$ cat config.mk
export PLATFORM = ihp-sg13g2
export DESIGN_NAME = addsub_serial
export DESIGN_NICKNAME = d
export VERILOG_FILES = /design/src/rtl/alu_pkg.sv /design/src/rtl/nbit_adder.sv /design/src/rtl/addsub_serial.sv
export SDC_FILE = /design/constraint.sdc
export NUM_CORES = 1
export LEC_CHECK = 0
export BUFFER_PORTS_ARGS = -buffer_cell sg13g2_buf_4
export CAP_MARGIN = 40
export CORE_MARGIN = 20
export CORE_UTILIZATION = 30
export DETAILED_ROUTE_END_ITERATION = 16
export GPL_ROUTABILITY_DRIVEN = 1
export GPL_TIMING_DRIVEN = 0
export PLACE_DENSITY = 0.6
export SYNTH_ARGS = -nofsm -noshare
export SYNTH_HDL_FRONTEND = slang
export SYNTH_SLANG_ARGS = --single-unit
$ cat constraint.sdc
create_clock -name clk -period 3.45 [get_ports clk]
set_clock_uncertainty 0.05 [all_clocks]
set_input_delay 0.69 -clock clk [delete_from_list [all_inputs] [get_ports clk]]
set_output_delay 0.69 -clock clk [all_outputs]
set_load 0.01 [all_outputs]
$ cat src/rtl/alu_pkg.sv
// Purpose: shared ALU types: serial add/sub FSM states and add/sub mode encodings.
// Latency: n/a (types and constants only).
// Backpressure: n/a.
package alu_pkg;

    typedef enum logic [1:0] {
        IDLE = 2'd0,
        BUSY = 2'd1,
        DONE = 2'd2
    } state_e;

    localparam logic ADD = 1'b0;
    localparam logic SUB = 1'b1;

endpackage

$ cat src/rtl/nbit_adder.sv
// Purpose: N-bit ripple adder with carry in/out; one chunk of the serial add/sub.
// Latency: combinational.
// Backpressure: none (pure logic).
module nbit_adder #(
    parameter int N = 4
) (
    input  logic [N-1:0] a,
    input  logic [N-1:0] b,
    input  logic         cin,
    output logic [N-1:0] sum,
    output logic         cout
);

    // Full-width sum, one extra bit captures the carry out of the MSB.
    assign {cout, sum} = {1'b0, a} + {1'b0, b} + {{N{1'b0}}, cin};

endmodule

$ cat src/rtl/addsub_serial.sv
// Purpose: handshaked N-bit add/sub, CHUNK bits per cycle, carry/ovf/zero/neg flags; ADDSUB_SAT_EN adds signed saturation.
// Latency: accepted at edge k, out_valid after edge k+C (C = N/CHUNK); one op per C+2 cycles.
// Backpressure: in_ready only in IDLE; DONE holds result and flags while out_ready is low.
module addsub_serial
    import alu_pkg::*;
#(
    parameter int N     = 8,
    parameter int CHUNK = 4
) (
    input  logic         clk,
    input  logic         rst_n,
    input  logic         in_valid,
    output logic         in_ready,
    input  logic [N-1:0] a,
    input  logic [N-1:0] b,
    input  logic         addn_sub,
    input  logic         sat,
    output logic         out_valid,
    input  logic         out_ready,
    output logic [N-1:0] s,
    output logic         cout,
    output logic         ovf,
    output logic         zero,
    output logic         neg
);

    localparam int C     = N / CHUNK;
    localparam int IDX_W = (C > 1) ? $clog2(C) : 1;

    // Width must split evenly into chunks.
    generate
        if ((CHUNK < 1) || (N % CHUNK != 0)) begin : g_bad_chunk
            $error("addsub_serial: N must be a non-zero multiple of CHUNK");
        end
    endgenerate

    state_e             state_q, state_d;
    logic [N-1:0]       a_q, a_d;
    logic [N-1:0]       b_q, b_d;          // B already inverted for subtract
    logic               carry_q, carry_d;
    logic [IDX_W-1:0]   idx_q, idx_d;
    logic [N-1:0]       s_q, s_d;
    logic               cout_q, cout_d;
    logic               ovf_q, ovf_d;
    logic               zero_q, zero_d;
    logic               neg_q, neg_d;
`ifdef ADDSUB_SAT_EN
    logic               sat_q, sat_d;
`else
    logic               unused_sat;
    assign unused_sat = sat;
`endif

    logic [CHUNK-1:0]   a_chunk, b_chunk, sum_chunk;
    logic               carry_chunk;
    logic [N-1:0]       s_merged;
    logic [N-1:0]       s_final;
    logic               ovf_w;
    logic               last_chunk;

    assign last_chunk = (idx_q == IDX_W'(C - 1));

    // Select the operand slices for the current chunk index.
    always_comb begin
        a_chunk = '0;
        b_chunk = '0;
        for (int i = 0; i < C; i++) begin
            if (idx_q == IDX_W'(i)) begin
                a_chunk = a_q[i*CHUNK +: CHUNK];
                b_chunk = b_q[i*CHUNK +: CHUNK];
            end
        end
    end

    nbit_adder #(.N(CHUNK)) u_chunk_add (
        .a    (a_chunk),
        .b    (b_chunk),
        .cin  (carry_q),
        .sum  (sum_chunk),
        .cout (carry_chunk)
    );

    // Result with the current chunk's sum merged in; on the last chunk this is the full wrapped result.
    always_comb begin
        s_merged = s_q;
        for (int i = 0; i < C; i++) begin
            if (idx_q == IDX_W'(i)) begin
                s_merged[i*CHUNK +: CHUNK] = sum_chunk;
            end
        end
    end

    // Signed overflow of the wrapped result and the (optionally saturated) final value.
    always_comb begin
        ovf_w   = (a_q[N-1] == b_q[N-1]) && (s_merged[N-1] != a_q[N-1]);
        s_final = s_merged;
`ifdef ADDSUB_SAT_EN
        if (sat_q && ovf_w) begin
            s_final = a_q[N-1] ? {1'b1, {(N-1){1'b0}}} : {1'b0, {(N-1){1'b1}}};
        end
`endif
    end

    // FSM next state: accept in IDLE, step chunks in BUSY, wait for consumer in DONE.
    always_comb begin
        state_d = state_q;
        case (state_q)
            IDLE:    if (in_valid)   state_d = BUSY;
            BUSY:    if (last_chunk) state_d = DONE;
            DONE:    if (out_ready)  state_d = IDLE;
            default: state_d = IDLE;
        endcase
    end

    // FSM outputs: handshake signals decode directly from state.
    always_comb begin
        in_ready  = (state_q == IDLE);
        out_valid = (state_q == DONE);
    end

    // Datapath next values: latch operands on accept, add one chunk per BUSY cycle, finalise flags on the last.
    always_comb begin
        a_d     = a_q;
        b_d     = b_q;
        carry_d = carry_q;
        idx_d   = idx_q;
        s_d     = s_q;
        cout_d  = cout_q;
        ovf_d   = ovf_q;
        zero_d  = zero_q;
        neg_d   = neg_q;
`ifdef ADDSUB_SAT_EN
        sat_d   = sat_q;
`endif
        case (state_q)
            IDLE: begin
                if (in_valid) begin
                    a_d     = a;
                    b_d     = b ^ {N{addn_sub}};
                    carry_d = (addn_sub == SUB);
                    idx_d   = '0;
`ifdef ADDSUB_SAT_EN
                    sat_d   = sat;
`endif
                end
            end
            BUSY: begin
                carry_d = carry_chunk;
                if (last_chunk) begin
                    s_d    = s_final;
                    cout_d = carry_chunk;
                    ovf_d  = ovf_w;
                    zero_d = (s_final == '0);
                    neg_d  = s_final[N-1];
                end else begin
                    s_d    = s_merged;
                    idx_d  = idx_q + 1'b1;
                end
            end
            default: ;
        endcase
    end

    // State and datapath registers with synchronous active-low reset.
    always_ff @(posedge clk) begin
        if (!rst_n) begin
            state_q <= IDLE;
            a_q     <= '0;
            b_q     <= '0;
            carry_q <= 1'b0;
            idx_q   <= '0;
            s_q     <= '0;
            cout_q  <= 1'b0;
            ovf_q   <= 1'b0;
            zero_q  <= 1'b0;
            neg_q   <= 1'b0;
`ifdef ADDSUB_SAT_EN
            sat_q   <= 1'b0;
`endif
        end else begin
            state_q <= state_d;
            a_q     <= a_d;
            b_q     <= b_d;
            carry_q <= carry_d;
            idx_q   <= idx_d;
            s_q     <= s_d;
            cout_q  <= cout_d;
            ovf_q   <= ovf_d;
            zero_q  <= zero_d;
            neg_q   <= neg_d;
`ifdef ADDSUB_SAT_EN
            sat_q   <= sat_d;
`endif
        end
    end

    assign s    = s_q;
    assign cout = cout_q;
    assign ovf  = ovf_q;
    assign zero = zero_q;
    assign neg  = neg_q;

endmodule

Yosys cells after proc, flatten, opt, wreduce, memory -nomap -nowiden. Cells that the tools add are included.

Bitwise gates (word level): 1. Add/sub/neg operators: 3. Equal/unequal tests: 7. Muxes and demuxes: 13. Reductions and logical operators: 8.

Operators with widths (count): 4-bit 2-to-1 mux (4); 8-bit zero test (1); 8-bit XOR (1); 2-bit 2-to-1 mux (3); 2-bit one-hot mux with 3 select lines (1); 2-bit AND reduction (3); 4-bit by 4-bit adder with 5-bit output (1); 5-bit by 1-bit adder with 5-bit output (1); 2-bit != test (second input constant) (2); 1-bit one-hot mux with 2 select lines (2); 1-bit 2-to-1 mux (3); 3-bit AND reduction (1); 2-bit by 1-bit == test with 1-bit output (second input constant) (1); 2-bit == test (second input constant) (1); 2-bit zero test (1); 2-bit by 1-bit != test with 1-bit output (second input constant) (1); 2-bit nonzero test (1); 1-bit adder (second input constant) (1); 1-bit == test (1); 1-bit logical AND (1); 1-bit != test (1).

Output and inout port bits: 14. Word-level logic and storage cells: 42. Bits in registers: 32.

Logic depth before layout (Yosys ltp). Gate-level depths: netlist of run 1.

Word-level depth: 6. Depth in mapped cells: 9.

Cells and area by module. From an unflattened synthesis of run 1, not the netlist that was laid out.

Cells, all modules: 197. Area total of the unflattened synthesis: 3451.0 um^2.

Modules (own cells, without submodules): addsub_serial (instances 1, cells each 176, sequential area each 1567.6 um^2, area an instance 3207.9 um^2); nbit_adder (instances 1, cells each 21, sequential area each 0.0 um^2, area an instance 243.1 um^2).

Worst setup path before layout of run 1. OpenSTA, ideal clock, no wires.

Path type: input -> register. Start point: input port in_valid. End point: register b_q[4]. Setup slack: 1.879 ns. Required time: 3.276 ns. Data arrival time: 1.397 ns. Path buffers: 2. Stages: 7. Setup time: 0.124 ns. Cells stage by stage: nand2b_1 > buf_1 > nor2_1 > buf_1 > nand2_1 > o21ai_1 > nor2_1.

Word-level cells in the longest chain between the ends: 1.

Ends and longest elaborated chain: start: declaration (line addsub_serial.sv:12) `input logic in_valid,`; 2-bit AND reduction (no line); end signal: assignment (line addsub_serial.sv:169) `b_q <= '0;`; end signal: assignment (line addsub_serial.sv:183) `b_q <= b_d;`; end: declaration (line addsub_serial.sv:39) `logic [N-1:0] b_q, b_d;`.

No other way between the ends. A chain may end at the register's enable or synchronous reset.

Worst setup path after layout of run 1. Same ends and word-level chain as after synthesis.

==> impl_results.rst, run 1 <==
.. list-table::
   :header-rows: 1

   * - Metric
     - Value
   * - Overall power after layout
     - 0.000864 W
   * - Launch point of the worst reg-to-reg path
     - idx_q
   * - Unrepaired setup endpoints after global routing
     - no
   * - Final count of negative-setup-slack endpoints
     - 0
   * - Sequential power share
     - 63.2%
   * - Global-route wire length before repair
     - 11000 um
   * - Destination of the worst hold path
     - neg
   * - Highest fanout seen on the critical path
     - 8
   * - Post-CTS Resized
     - 0
   * - Die extent in y
     - 145 um
   * - R2R setup slack
     - 1740 ps
   * - Largest stage delay on the critical path
     - 350 ps
   * - Element type at the critical path end
     - flip-flop
   * - Pin count of the biggest net entering global routing
     - 9
   * - Endpoint of the most critical register-to-register path
     - ovf
   * - Startpoint Class
     - primary input
   * - Routability Congestion
     - 0.473
   * - Total routing resource utilization after global routing
     - 4.83%
   * - Setup bufs post-CTS
     - 0
   * - Average cell area after synthesis
     - 15.7 um2
   * - Crit path kind
     - primary input to flip-flop
   * - Count of boundary I/O pins
     - 36
   * - WL per Instance
     - 23.7 um
   * - Library cell with the largest summed area after synthesis
     - dfrbpq_1
   * - First-pass iteration count of the detailed router
     - 4
   * - Fmax achieved
     - 506 MHz
   * - Clock period minus worst slack
     - 1980 ps
   * - Initial standard-cell utilization of the core
     - 31.0%
   * - Number of clock sinks
     - 32
   * - Standby leakage power
     - 419 nW
   * - Hold buffer count at CTS
     - 0
   * - Number of max-fanout violations in the final report
     - 0
   * - Worst path most repeated cell
     - buf_1
   * - Register area
     - 1570 um2
   * - Layout cell share with drive strength beyond 1
     - 15.9%
   * - Core area
     - 10700 um2
   * - Worst slack after detailed placement
     - 1190 ps
   * - Result of the run
     - finished, final reports clean
   * - Port-buffer cells
     - 32
   * - Critical path arrival
     - 2020 ps
   * - Max IR drop VDD
     - 0.00206 V
   * - Fraction of power spent switching nets
     - 20.0%
   * - Register clock-pin slew on the reported worst setup and hold paths
     - 40 ps
   * - Worst-path cell chain
     - buf_4 -> nand2b_1 -> buf_1 -> buf_1 -> nor2_1 -> buf_1 -> buf_1 -> nand2_1 -> o21ai_1 -> nor2_1
   * - Via count of the first global-routing pass
     - 1629
   * - Area fraction of the dominant cell type after synthesis
     - 47.1%
   * - Internal cell power
     - 0.000691 W
   * - Startpoint of the tightest hold check path
     - neg
   * - Relative area change from synthesis to final layout
     - 27.0%
   * - Final Hold Viols
     - 0
   * - Longest Clk Path Bufs
     - 2
   * - Max Cap Viol
     - 0
   * - Kind of path behind the tightest hold check
     - flip-flop to flip-flop
   * - Antenna diode instance count
     - 0
   * - Number of filler cells placed in the layout
     - 717
   * - Final worst setup slack
     - 1470 ps
   * - Final WL
     - 7000 um
   * - GRT Residual Overflow
     - 0
   * - Crit path max-delay family
     - buffers and inverters
   * - WP buf/inv
     - 5
   * - Setup TNS
     - 0 ps
   * - Number of clock buffers inserted by TritonCTS
     - 9
   * - DIE AREA
     - 21100 um2
   * - Detailed placement HPWL
     - 5530 um
   * - Row count
     - 27
   * - Transition time at the pin with the least slew margin
     - 380 ps
   * - Final clock period utilization by the worst path
     - 57.3%
   * - Number of max-slew violations in the final report
     - 0
   * - Clock Latency Late Sink
     - 220 ps
   * - Worst Hold Path Cells
     - 2
   * - Number of vias in the routed layout
     - 1545
   * - Initial antenna violation count
     - 0
   * - Violation count after the first detailed-route iteration
     - 52
   * - Combinational fraction of design power
     - 15.4%
   * - Master cell of the clock root buffer
     - buf_4
   * - Worst Reg2Reg Path Length in Cells
     - 9
   * - Number of synthesized register bits
     - 32
   * - Switching power
     - 0.000173 W
   * - Distinct cells, synth
     - 25
   * - Well tap count
     - 0
   * - Net count reported at finish
     - 319
   * - Drt drc
     - 0
   * - Die boundary width
     - 145 um
   * - Area used by multi-input combinational logic
     - 1570 um2
   * - Proportion of power drawn by the clock network
     - 21.4%
   * - Post-Syn Area
     - 3330 um2
   * - Mean number of vias per cell
     - 5.24
   * - Gate count after technology mapping
     - 212
   * - Biggest area contributors in the synthesized netlist
     - dfrbpq_1 47%, o21ai_1 7.4%, a21oi_1 7.1%, xnor2_1 7.0%, nand2_1 6.1%
   * - Power density normalized to cell area
     - 204 nW/um2
   * - Required time at the endpoint of the critical path
     - 3500 ps
   * - Max stage delay cell, worst path
     - nor2_1
   * - TritonCTS clock tree
     - done
   * - Number of warnings printed during yosys synthesis
     - 1
   * - DRT antenna net count
     - 0
   * - Sequential area share after synthesis
     - 47.1%
   * - Worst rel slew slack
     - 84.8%
   * - Depth of the CTS H-tree
     - 3
placed cells by master, fill, tap and decap left out:
cell type and instances:
o21ai_1 27, or4_1 1, buf_16 2, buf_4 41, nand3_1 3, or3_1 1, buf_1 21, a21oi_2 1
mux2_2 1, tiehi 32, and2_1 3, inv_1 4, or2_1 3, a21oi_1 26, xor2_1 4, nor4_1 3
nor3_1 5, nand2_1 28, dfrbpq_1 32, mux2_1 3, nand2b_1 3, nand3b_1 1, nor2b_1 7, nor2_1 25
nor3_2 2, xnor2_1 16
cells in the mapped netlist:
| library cell | instances |
|---|---|
| a21oi_1 | 26 |
| a21oi_2 | 1 |
| and2_1 | 3 |
| buf_1 | 10 |
| buf_16 | 2 |
| dfrbpq_1 | 32 |
| inv_1 | 4 |
| mux2_1 | 3 |
| mux2_2 | 1 |
| nand2_1 | 28 |
| nand2b_1 | 3 |
| nand3_1 | 3 |
| nand3b_1 | 1 |
| nor2_1 | 25 |
| nor2b_1 | 7 |
| nor3_1 | 5 |
| nor3_2 | 2 |
| nor4_1 | 3 |
| o21ai_1 | 27 |
| or2_1 | 3 |
| or3_1 | 1 |
| or4_1 | 1 |
| tiehi | 1 |
| xnor2_1 | 16 |
| xor2_1 | 4 |
stage by stage:
step	std cells	hold slack, ps	instance area [um2]	util [%]
floorplan	243	241	3550	-
global placement	275	232	4020	37.4
detailed placement	286	234	4100	38.2
CTS	295	247	4230	39.4
global route	295	253	4230	39.4
finish	295	241	4230	39.4
logic make-up (layout without fill, tap and decap cells):
| logic type | count (synthesis) | after routing | synth area share [%] |
|---|---|---|---|
| buffers and inverters | 16 | 68 | 5.56 |
| xor gates and xnor gates | 20 | 20 | 8.72 |
| other | 1 | 32 | 0.218 |
| muxes | 4 | 4 | 2.24 |
| and+or+nand+nor | 85 | 85 | 21.3 |
| DFF | 32 | 32 | 47.1 |
| AOI/OAI and AO/OA | 54 | 54 | 14.9 |
sequential cells by signal (all words and copies together) (netlist names):
signal / count
ovf: 1
idx_q: 1
s: 8
state_q: 2
a_q: 8
cout: 1
carry_q: 1
zero: 1
b_q: 8
neg: 1
worst max-delay path by stage:
stage,cells past startpoint,to,start,slack [ps]
after detailed placement,9,a_q[0],in_valid,1190
after CTS,9,a_q[0],in_valid,1420
final,10,b_q[4],in_valid,1470
after floorplan,7,b_q[4],in_valid,1880
after global placement,7,a_q[0],in_valid,1390
after global routing,9,a_q[0],in_valid,1320
tightest hold or removal path: stages (launching register included):
cell	delay, ps
dfrbpq_1	180
inv_1	30
a21oi_1	50
power groups by stage:
stage	combinational [W]	clock, W	sequential, W
3_5_place_dp	0.000135	0	0.000552
5_1_grt	0.000148	0.000206	0.000548
3_3_place_gp	0.000127	0	0.000551
6_report	0.000133	0.000185	0.000546
4_1_cts	0.000135	0.000191	0.000546
2_1_floorplan	0.0000854	0	0.000550
per-layer routing:
metal | GRT usage (%) | up-vias | wire length, um
Metal5 | 0 | - | 0
Metal4 | 0 | 0 | 165
Metal3 | 7.11 | 26 | 2820
Metal2 | 13.0 | 643 | 4010
Metal1 | - | 876 | -
final cells by class:
class / instances / share of cell area (%)
flip-flops and latches: 32 / 37.1
inverters: 4 / 0.515
repair buffers: 43 / 12.9
tie cells: 32 / 5.49
plain buffers: 12 / 3.86
clock buffers: 9 / 3.09
multi-input cells: 163 / 37.1
(Power assumes the default switching activity.)
==> run 2, diff against run 1 <==
==> constraint.sdc (replaced) <==
create_clock -name clk -period 1.9 [get_ports clk]
set_clock_uncertainty 0.05 [all_clocks]
set_input_delay 0.38 -clock clk [delete_from_list [all_inputs] [get_ports clk]]
set_output_delay 0.38 -clock clk [all_outputs]
set_load 0.01 [all_outputs]
==> run 2 against run 1 <==
  * Via count is 0.45% higher
  * First-iteration DRC count is 25% lower
  * Hold slack is essentially flat
  * Clock-buffer cell count stayed put
  * Final area barely moved
  * Worst setup slack lost 1300 ps
  * Core utilization hardly changed
==> impl_results.rst, run 2 (synthesized netlist as in run 1, its figures left out) <==
.. list-table::
   :header-rows: 1

   * - Metric
     - Value
   * - Via count of the first global-routing pass
     - 1629
   * - TritonCTS clock tree
     - done
   * - Layout cell share with drive strength beyond 1
     - 16.3%
   * - Startpoint Class
     - flip-flop
   * - Count of boundary I/O pins
     - 36
   * - Crit path max-delay family
     - simple AND/OR/NAND/NOR gates
   * - Final WL
     - 7000 um
   * - Number of filler cells placed in the layout
     - 717
   * - GRT Residual Overflow
     - 0
   * - Unrepaired setup endpoints after global routing
     - no
   * - Startpoint of the worst setup timing path
     - idx_q
   * - Core area
     - 10700 um2
   * - Relative area change from synthesis to final layout
     - 27.2%
   * - Crit path kind
     - flip-flop to flip-flop
   * - Well tap count
     - 0
   * - Proportion of power drawn by the clock network
     - 21.3%
   * - Final count of negative-setup-slack endpoints
     - 0
   * - Number of clock buffers inserted by TritonCTS
     - 9
   * - First-pass iteration count of the detailed router
     - 4
   * - Internal cell power
     - 0.00126 W
   * - Clock period minus worst slack
     - 1700 ps
   * - Die boundary width
     - 145 um
   * - Antenna diode instance count
     - 0
   * - Finished Layout Cells
     - 295
   * - Critical path arrival
     - 1760 ps
   * - Worst rel slew slack
     - 89.7%
   * - Fmax achieved
     - 587 MHz
   * - Combinational fraction of design power
     - 15.5%
   * - Max Cap Viol
     - 0
   * - Port-buffer cells
     - 32
   * - Placed instance count
     - 286
   * - Max IR drop VDD
     - 0.00373 V
   * - Number of clock sinks
     - 32
   * - Power density normalized to cell area
     - 371 nW/um2
   * - Post-Layout Inst Area
     - 4230 um2
   * - Pin count of the biggest net entering global routing
     - 9
   * - Kind of path behind the tightest hold check
     - flip-flop to flip-flop
   * - Number of max-fanout violations in the final report
     - 0
   * - Longest Clk Path Bufs
     - 2
   * - Mean number of vias per cell
     - 5.26
   * - WP buf/inv
     - 3
   * - Launch point of the worst reg-to-reg path
     - idx_q
   * - DIE AREA
     - 21100 um2
   * - Element type at the critical path end
     - flip-flop
   * - Net count reported at finish
     - 319
   * - Highest fanout seen on the critical path
     - 8
   * - Setup bufs post-CTS
     - 0
   * - Switching power
     - 0.000313 W
   * - Largest stage delay on the critical path
     - 230 ps
   * - Worst path most repeated cell
     - buf_16
   * - Required time at the endpoint of the critical path
     - 1950 ps
   * - Most common cell after layout, fill and taps aside
     - buf_4
   * - Fraction of power spent switching nets
     - 20.0%
   * - Depth of the CTS H-tree
     - 3
   * - Worst-path cell chain
     - buf_16 -> buf_16 -> buf_1 -> o21ai_1 -> nor4_1 -> nor3_2 -> xnor2_1 -> mux2_1 -> a21oi_2
   * - Routability Congestion
     - 0.473
   * - Commonest cells after routing, fill and taps aside
     - 41 x buf_4, 32 x dfrbpq_1, 32 x tiehi, 28 x nand2_1, 27 x o21ai_1
   * - Final core utilization
     - 39.4%
   * - DRT antenna net count
     - 0
   * - Detailed placement HPWL
     - 5530 um
   * - Number of max-slew violations in the final report
     - 0
   * - Result of the run
     - finished, final reports clean
   * - Max stage delay cell, worst path
     - nor4_1
   * - Setup TNS
     - 0 ps
   * - Final clock period utilization by the worst path
     - 89.6%
   * - Final Hold Viols
     - 0
   * - Die extent in y
     - 145 um
   * - Global-route wire length before repair
     - 11000 um
   * - Violation count after the first detailed-route iteration
     - 39
   * - Standby leakage power
     - 419 nW
   * - Sequential power share
     - 63.2%
   * - Clock Latency Late Sink
     - 220 ps
   * - WL per Instance
     - 23.7 um
   * - Initial standard-cell utilization of the core
     - 31.0%
   * - Master cell of the clock root buffer
     - buf_4
   * - Drt drc
     - 0
   * - Total routing resource utilization after global routing
     - 4.83%
   * - Cell area after placement
     - 4100 um2
   * - Register clock-pin slew on the reported worst setup and hold paths
     - 40 ps
   * - Initial antenna violation count
     - 0
   * - Number of vias in the routed layout
     - 1552
   * - Startpoint of the tightest hold check path
     - neg
   * - Transition time at the pin with the least slew margin
     - 257 ps
   * - Row count
     - 27
run 2: cell type report:
cell class / count / area [um2] / share of cell area, %
sequential: 32 / 1570 / 37.0
buffer: 12 / 163 / 3.86
inverter: 4 / 21.8 / 0.515
clock buffer: 9 / 131 / 3.09
multi-input combinational: 163 / 1570 / 37.1
tie: 32 / 232 / 5.49
timing repair buffer: 43 / 544 / 12.9
run 2: tightest hold or removal path: stages, from the launching register on:
cell and delay, ps:
dfrbpq_1 180, inv_1 30, a21oi_1 50
run 2: repair_timing:
item,4_1_cts,5_1_grt
hold buffers,0,0
resized for setup,0,1
setup endpoints to repair,0,2
run 2: power by group through the flow:
stage	Clock, W	Sequential [W]	Combinational [W]
6_report	0.000334	0.000992	0.000243
5_1_grt	0.000373	0.000996	0.000269
4_1_cts	0.000346	0.000992	0.000245
3_5_place_dp	0	0.00100	0.000244
3_3_place_gp	0	0.00100	0.000231
2_1_floorplan	0	0.000998	0.000155
run 2: final timing paths:
check | endpoint | slack, ps | cells after the start
setup / recovery | ovf | 200 | 9
hold / removal | neg | 240 | 2
setup reg to reg | ovf | 200 | 9
hold reg to reg | neg | 240 | 2
run 2: routing by layer:
| layer | share of wire (%) | wire, um | vias up | global-route usage [%] |
|---|---|---|---|---|
| Metal4 | 1.7 | 118 | 0 | 0 |
| Metal5 | 0 | 0 | - | 0 |
| Metal2 | 58 | 4040 | 656 | 13.0 |
| Metal1 | - | - | 872 | - |
| Metal3 | 41 | 2840 | 24 | 7.11 |
run 2: through the flow:
| stage | worst slack [ps] | hold slack [ps] | power (W) |
|---|---|---|---|
| after floorplan | 590 | 241 | 0.00115 |
| after global placement | 151 | 232 | 0.00123 |
| after detailed placement | -49.6 | 234 | 0.00125 |
| after CTS | 126 | 247 | 0.00158 |
| after global routing | 65.8 | 253 | 0.00164 |
| final | 198 | 241 | 0.00157 |
==> run 3, diff against run 2 <==
--- a/config.mk
+++ b/config.mk
@@ -9,6 +9,7 @@
 export CAP_MARGIN = 40
 export CORE_MARGIN = 20
 export CORE_UTILIZATION = 30
+export CTS_BUF_LIST = sg13g2_buf_8
 export DETAILED_ROUTE_END_ITERATION = 16
 export GPL_ROUTABILITY_DRIVEN = 1
 export GPL_TIMING_DRIVEN = 0
==> run 3 against run 2 <==
  * Wire length rose by 0.69%
  * Fmax fell by 0.16%
  * First-iteration DRC count rose by 36%
  * Worst setup slack got worse by 2.7 ps
  * Cell count did not move
  * Sequential cell count did not move
  * Sequential share of layout area fell by 0.70 points
  * Total power rose by 13%
  * Via count fell by 0.32%
==> impl_results.rst, run 3 (synthesized netlist as in run 1, its figures left out) <==
.. list-table::
   :header-rows: 1

   * - Metric
     - Value
   * - Element type at the critical path end
     - flip-flop
   * - Post-Layout Inst Area
     - 4310 um2
   * - WL per Instance
     - 23.9 um
   * - Number of max-slew violations in the final report
     - 0
   * - Largest stage delay on the critical path
     - 230 ps
   * - Internal cell power
     - 0.00143 W
   * - Layout cell share with drive strength beyond 1
     - 16.3%
   * - Via count of the first global-routing pass
     - 1621
   * - Critical path arrival
     - 1700 ps
   * - Setup TNS
     - 0 ps
   * - Net count reported at finish
     - 319
   * - Worst-path cell chain
     - buf_16 -> buf_16 -> buf_1 -> o21ai_1 -> nor4_1 -> nor3_2 -> xnor2_1 -> mux2_1 -> a21oi_2
   * - Post-CTS Resized
     - 0
   * - Proportion of power drawn by the clock network
     - 30.4%
   * - WP buf/inv
     - 3
   * - Number of vias in the routed layout
     - 1547
   * - Startpoint Class
     - flip-flop
   * - Metal2 track demand over resource in global routing
     - 12.9%
   * - Count of boundary I/O pins
     - 36
   * - Worst slack after detailed placement
     - -49.6 ps
   * - R2R setup slack
     - 190 ps
   * - Hold buffer count at CTS
     - 0
   * - Core area
     - 10700 um2
   * - Global-route track usage on Metal4
     - 0%
   * - Worst path most repeated cell
     - buf_16
   * - Kind of path behind the tightest hold check
     - flip-flop to flip-flop
   * - Max Cap Viol
     - 0
   * - Transition time at the pin with the least slew margin
     - 259 ps
   * - Endpoint of the most critical register-to-register path
     - ovf
   * - Clock period minus worst slack
     - 1710 ps
   * - Final clock period utilization by the worst path
     - 89.7%
   * - Pin count of the biggest net entering global routing
     - 9
   * - First-pass iteration count of the detailed router
     - 4
   * - Result of the run
     - finished, final reports clean
   * - Cell area after placement
     - 4100 um2
   * - Routability Congestion
     - 0.473
   * - Launch point of the worst reg-to-reg path
     - idx_q
   * - Final count of negative-setup-slack endpoints
     - 0
   * - Setup bufs post-CTS
     - 0
   * - Number of max-fanout violations in the final report
     - 0
   * - Max IR drop VDD
     - 0.00391 V
   * - Worst Hold Path Cells
     - 2
   * - Depth of the CTS H-tree
     - 3
   * - Startpoint of the worst setup timing path
     - idx_q
   * - TritonCTS clock tree
     - done
   * - Termination of the worst setup path
     - ovf
   * - Clock Latency Late Sink
     - 170 ps
   * - Drt drc
     - 0
   * - Number of clock sinks
     - 32
   * - Switching power
     - 0.000345 W
   * - Power density normalized to cell area
     - 412 nW/um2
   * - Detailed placement HPWL
     - 5530 um
   * - Most Crowded Layer GR
     - Metal2
   * - Antenna diode instance count
     - 0
   * - Fmax achieved
     - 586 MHz
   * - Number of clock buffers inserted by TritonCTS
     - 9
   * - Overall power after layout
     - 0.00178 W
   * - Worst rel slew slack
     - 89.7%
   * - Mean number of vias per cell
     - 5.24
   * - Metal3 Usage GRT
     - 7.14%
   * - Final worst setup slack
     - 195 ps
   * - Port-buffer cells
     - 32
   * - Number of filler cells placed in the layout
     - 709
   * - Initial standard-cell utilization of the core
     - 31.0%
   * - Die extent in y
     - 145 um
   * - Crit path kind
     - flip-flop to flip-flop
   * - Commonest cells after routing, fill and taps aside
     - 32 x dfrbpq_1, 32 x tiehi, 32 x buf_4, 28 x nand2_1, 27 x o21ai_1
   * - Violation count after the first detailed-route iteration
     - 53
   * - GRT Residual Overflow
     - 0
   * - DIE AREA
     - 21100 um2
   * - Master cell of the clock root buffer
     - buf_8
   * - Unrepaired setup endpoints after global routing
     - no
   * - Initial antenna violation count
     - 0
   * - Combinational fraction of design power
     - 13.6%
   * - Fin Hold WS
     - 238 ps
   * - Relative area change from synthesis to final layout
     - 29.6%
   * - Row count
     - 27
   * - Critical Path Stages
     - 9
   * - Fraction of power spent switching nets
     - 19.4%
   * - Die boundary width
     - 145 um
   * - Sequential power share
     - 56.0%
   * - Standby leakage power
     - 417 nW
   * - Final Hold Viols
     - 0
   * - Longest Clk Path Bufs
     - 2
   * - Final WL
     - 7040 um
   * - DRT antenna net count
     - 0
   * - Required time at the endpoint of the critical path
     - 1900 ps
   * - Crit path max-delay family
     - simple AND/OR/NAND/NOR gates
   * - Worst Reg2Reg Path Length in Cells
     - 9
   * - Well tap count
     - 0
   * - Global-route wire length before repair
     - 11000 um
   * - Total routing resource utilization after global routing
     - 4.83%
   * - Register clock-pin slew on the reported worst setup and hold paths
     - 30 ps
   * - Highest fanout seen on the critical path
     - 8
   * - Max stage delay cell, worst path
     - nor4_1
-- run 3: power by group through the flow --
stage / logic, W / clock network, W / registers [W]
4_1_cts: 0.000245 / 0.000552 / 0.000995
2_1_floorplan: 0.000155 / 0 / 0.000998
5_1_grt: 0.000269 / 0.000577 / 0.000999
6_report: 0.000242 / 0.000540 / 0.000995
3_3_place_gp: 0.000231 / 0 / 0.00100
3_5_place_dp: 0.000244 / 0 / 0.00100
-- run 3: metrics by stage --
step / instances / utilization, %
floorplan: 243 / -
global placement: 275 / 37.4
detailed placement: 286 / 38.2
CTS: 295 / 40.2
global route: 295 / 40.2
finish: 295 / 40.2
-- run 3: worst min-delay path by stage --
stage / end / slack [ps] / startpoint
after global routing: s[7] / 250 / s[7]
after global placement: s[7] / 230 / s[7]
after CTS: s[7] / 240 / s[7]
after floorplan: neg / 240 / neg
final: neg / 240 / neg
after detailed placement: s[7] / 230 / s[7]
-- run 3: worst register-to-register path, stage by stage, from the launching register on --
cell and delay (ps):
dfrbpq_1 210, buf_16 100, buf_16 70, buf_1 160, o21ai_1 150, nor4_1 230, nor3_2 110, xnor2_1 230
mux2_1 230, a21oi_2 60
-- run 3: layout make-up --
type                       instances  area (um2)  area share (%)
timing repair buffer              43         544            12.6
buffer                            12         163            3.79
sequential                        32        1570            36.3
clock buffer                       9         212            4.92
multi-input combinational        163        1570            36.4
inverter                           4        21.8           0.505
tie                               32         232            5.38
-- run 3: routing by layer --
metal	wire length (um)	vias to the layer above	share of wire, %
Metal2	4090	664	58
Metal4	101	0	1.4
Metal5	0	-	0
Metal1	-	871	-
Metal3	2860	12	41
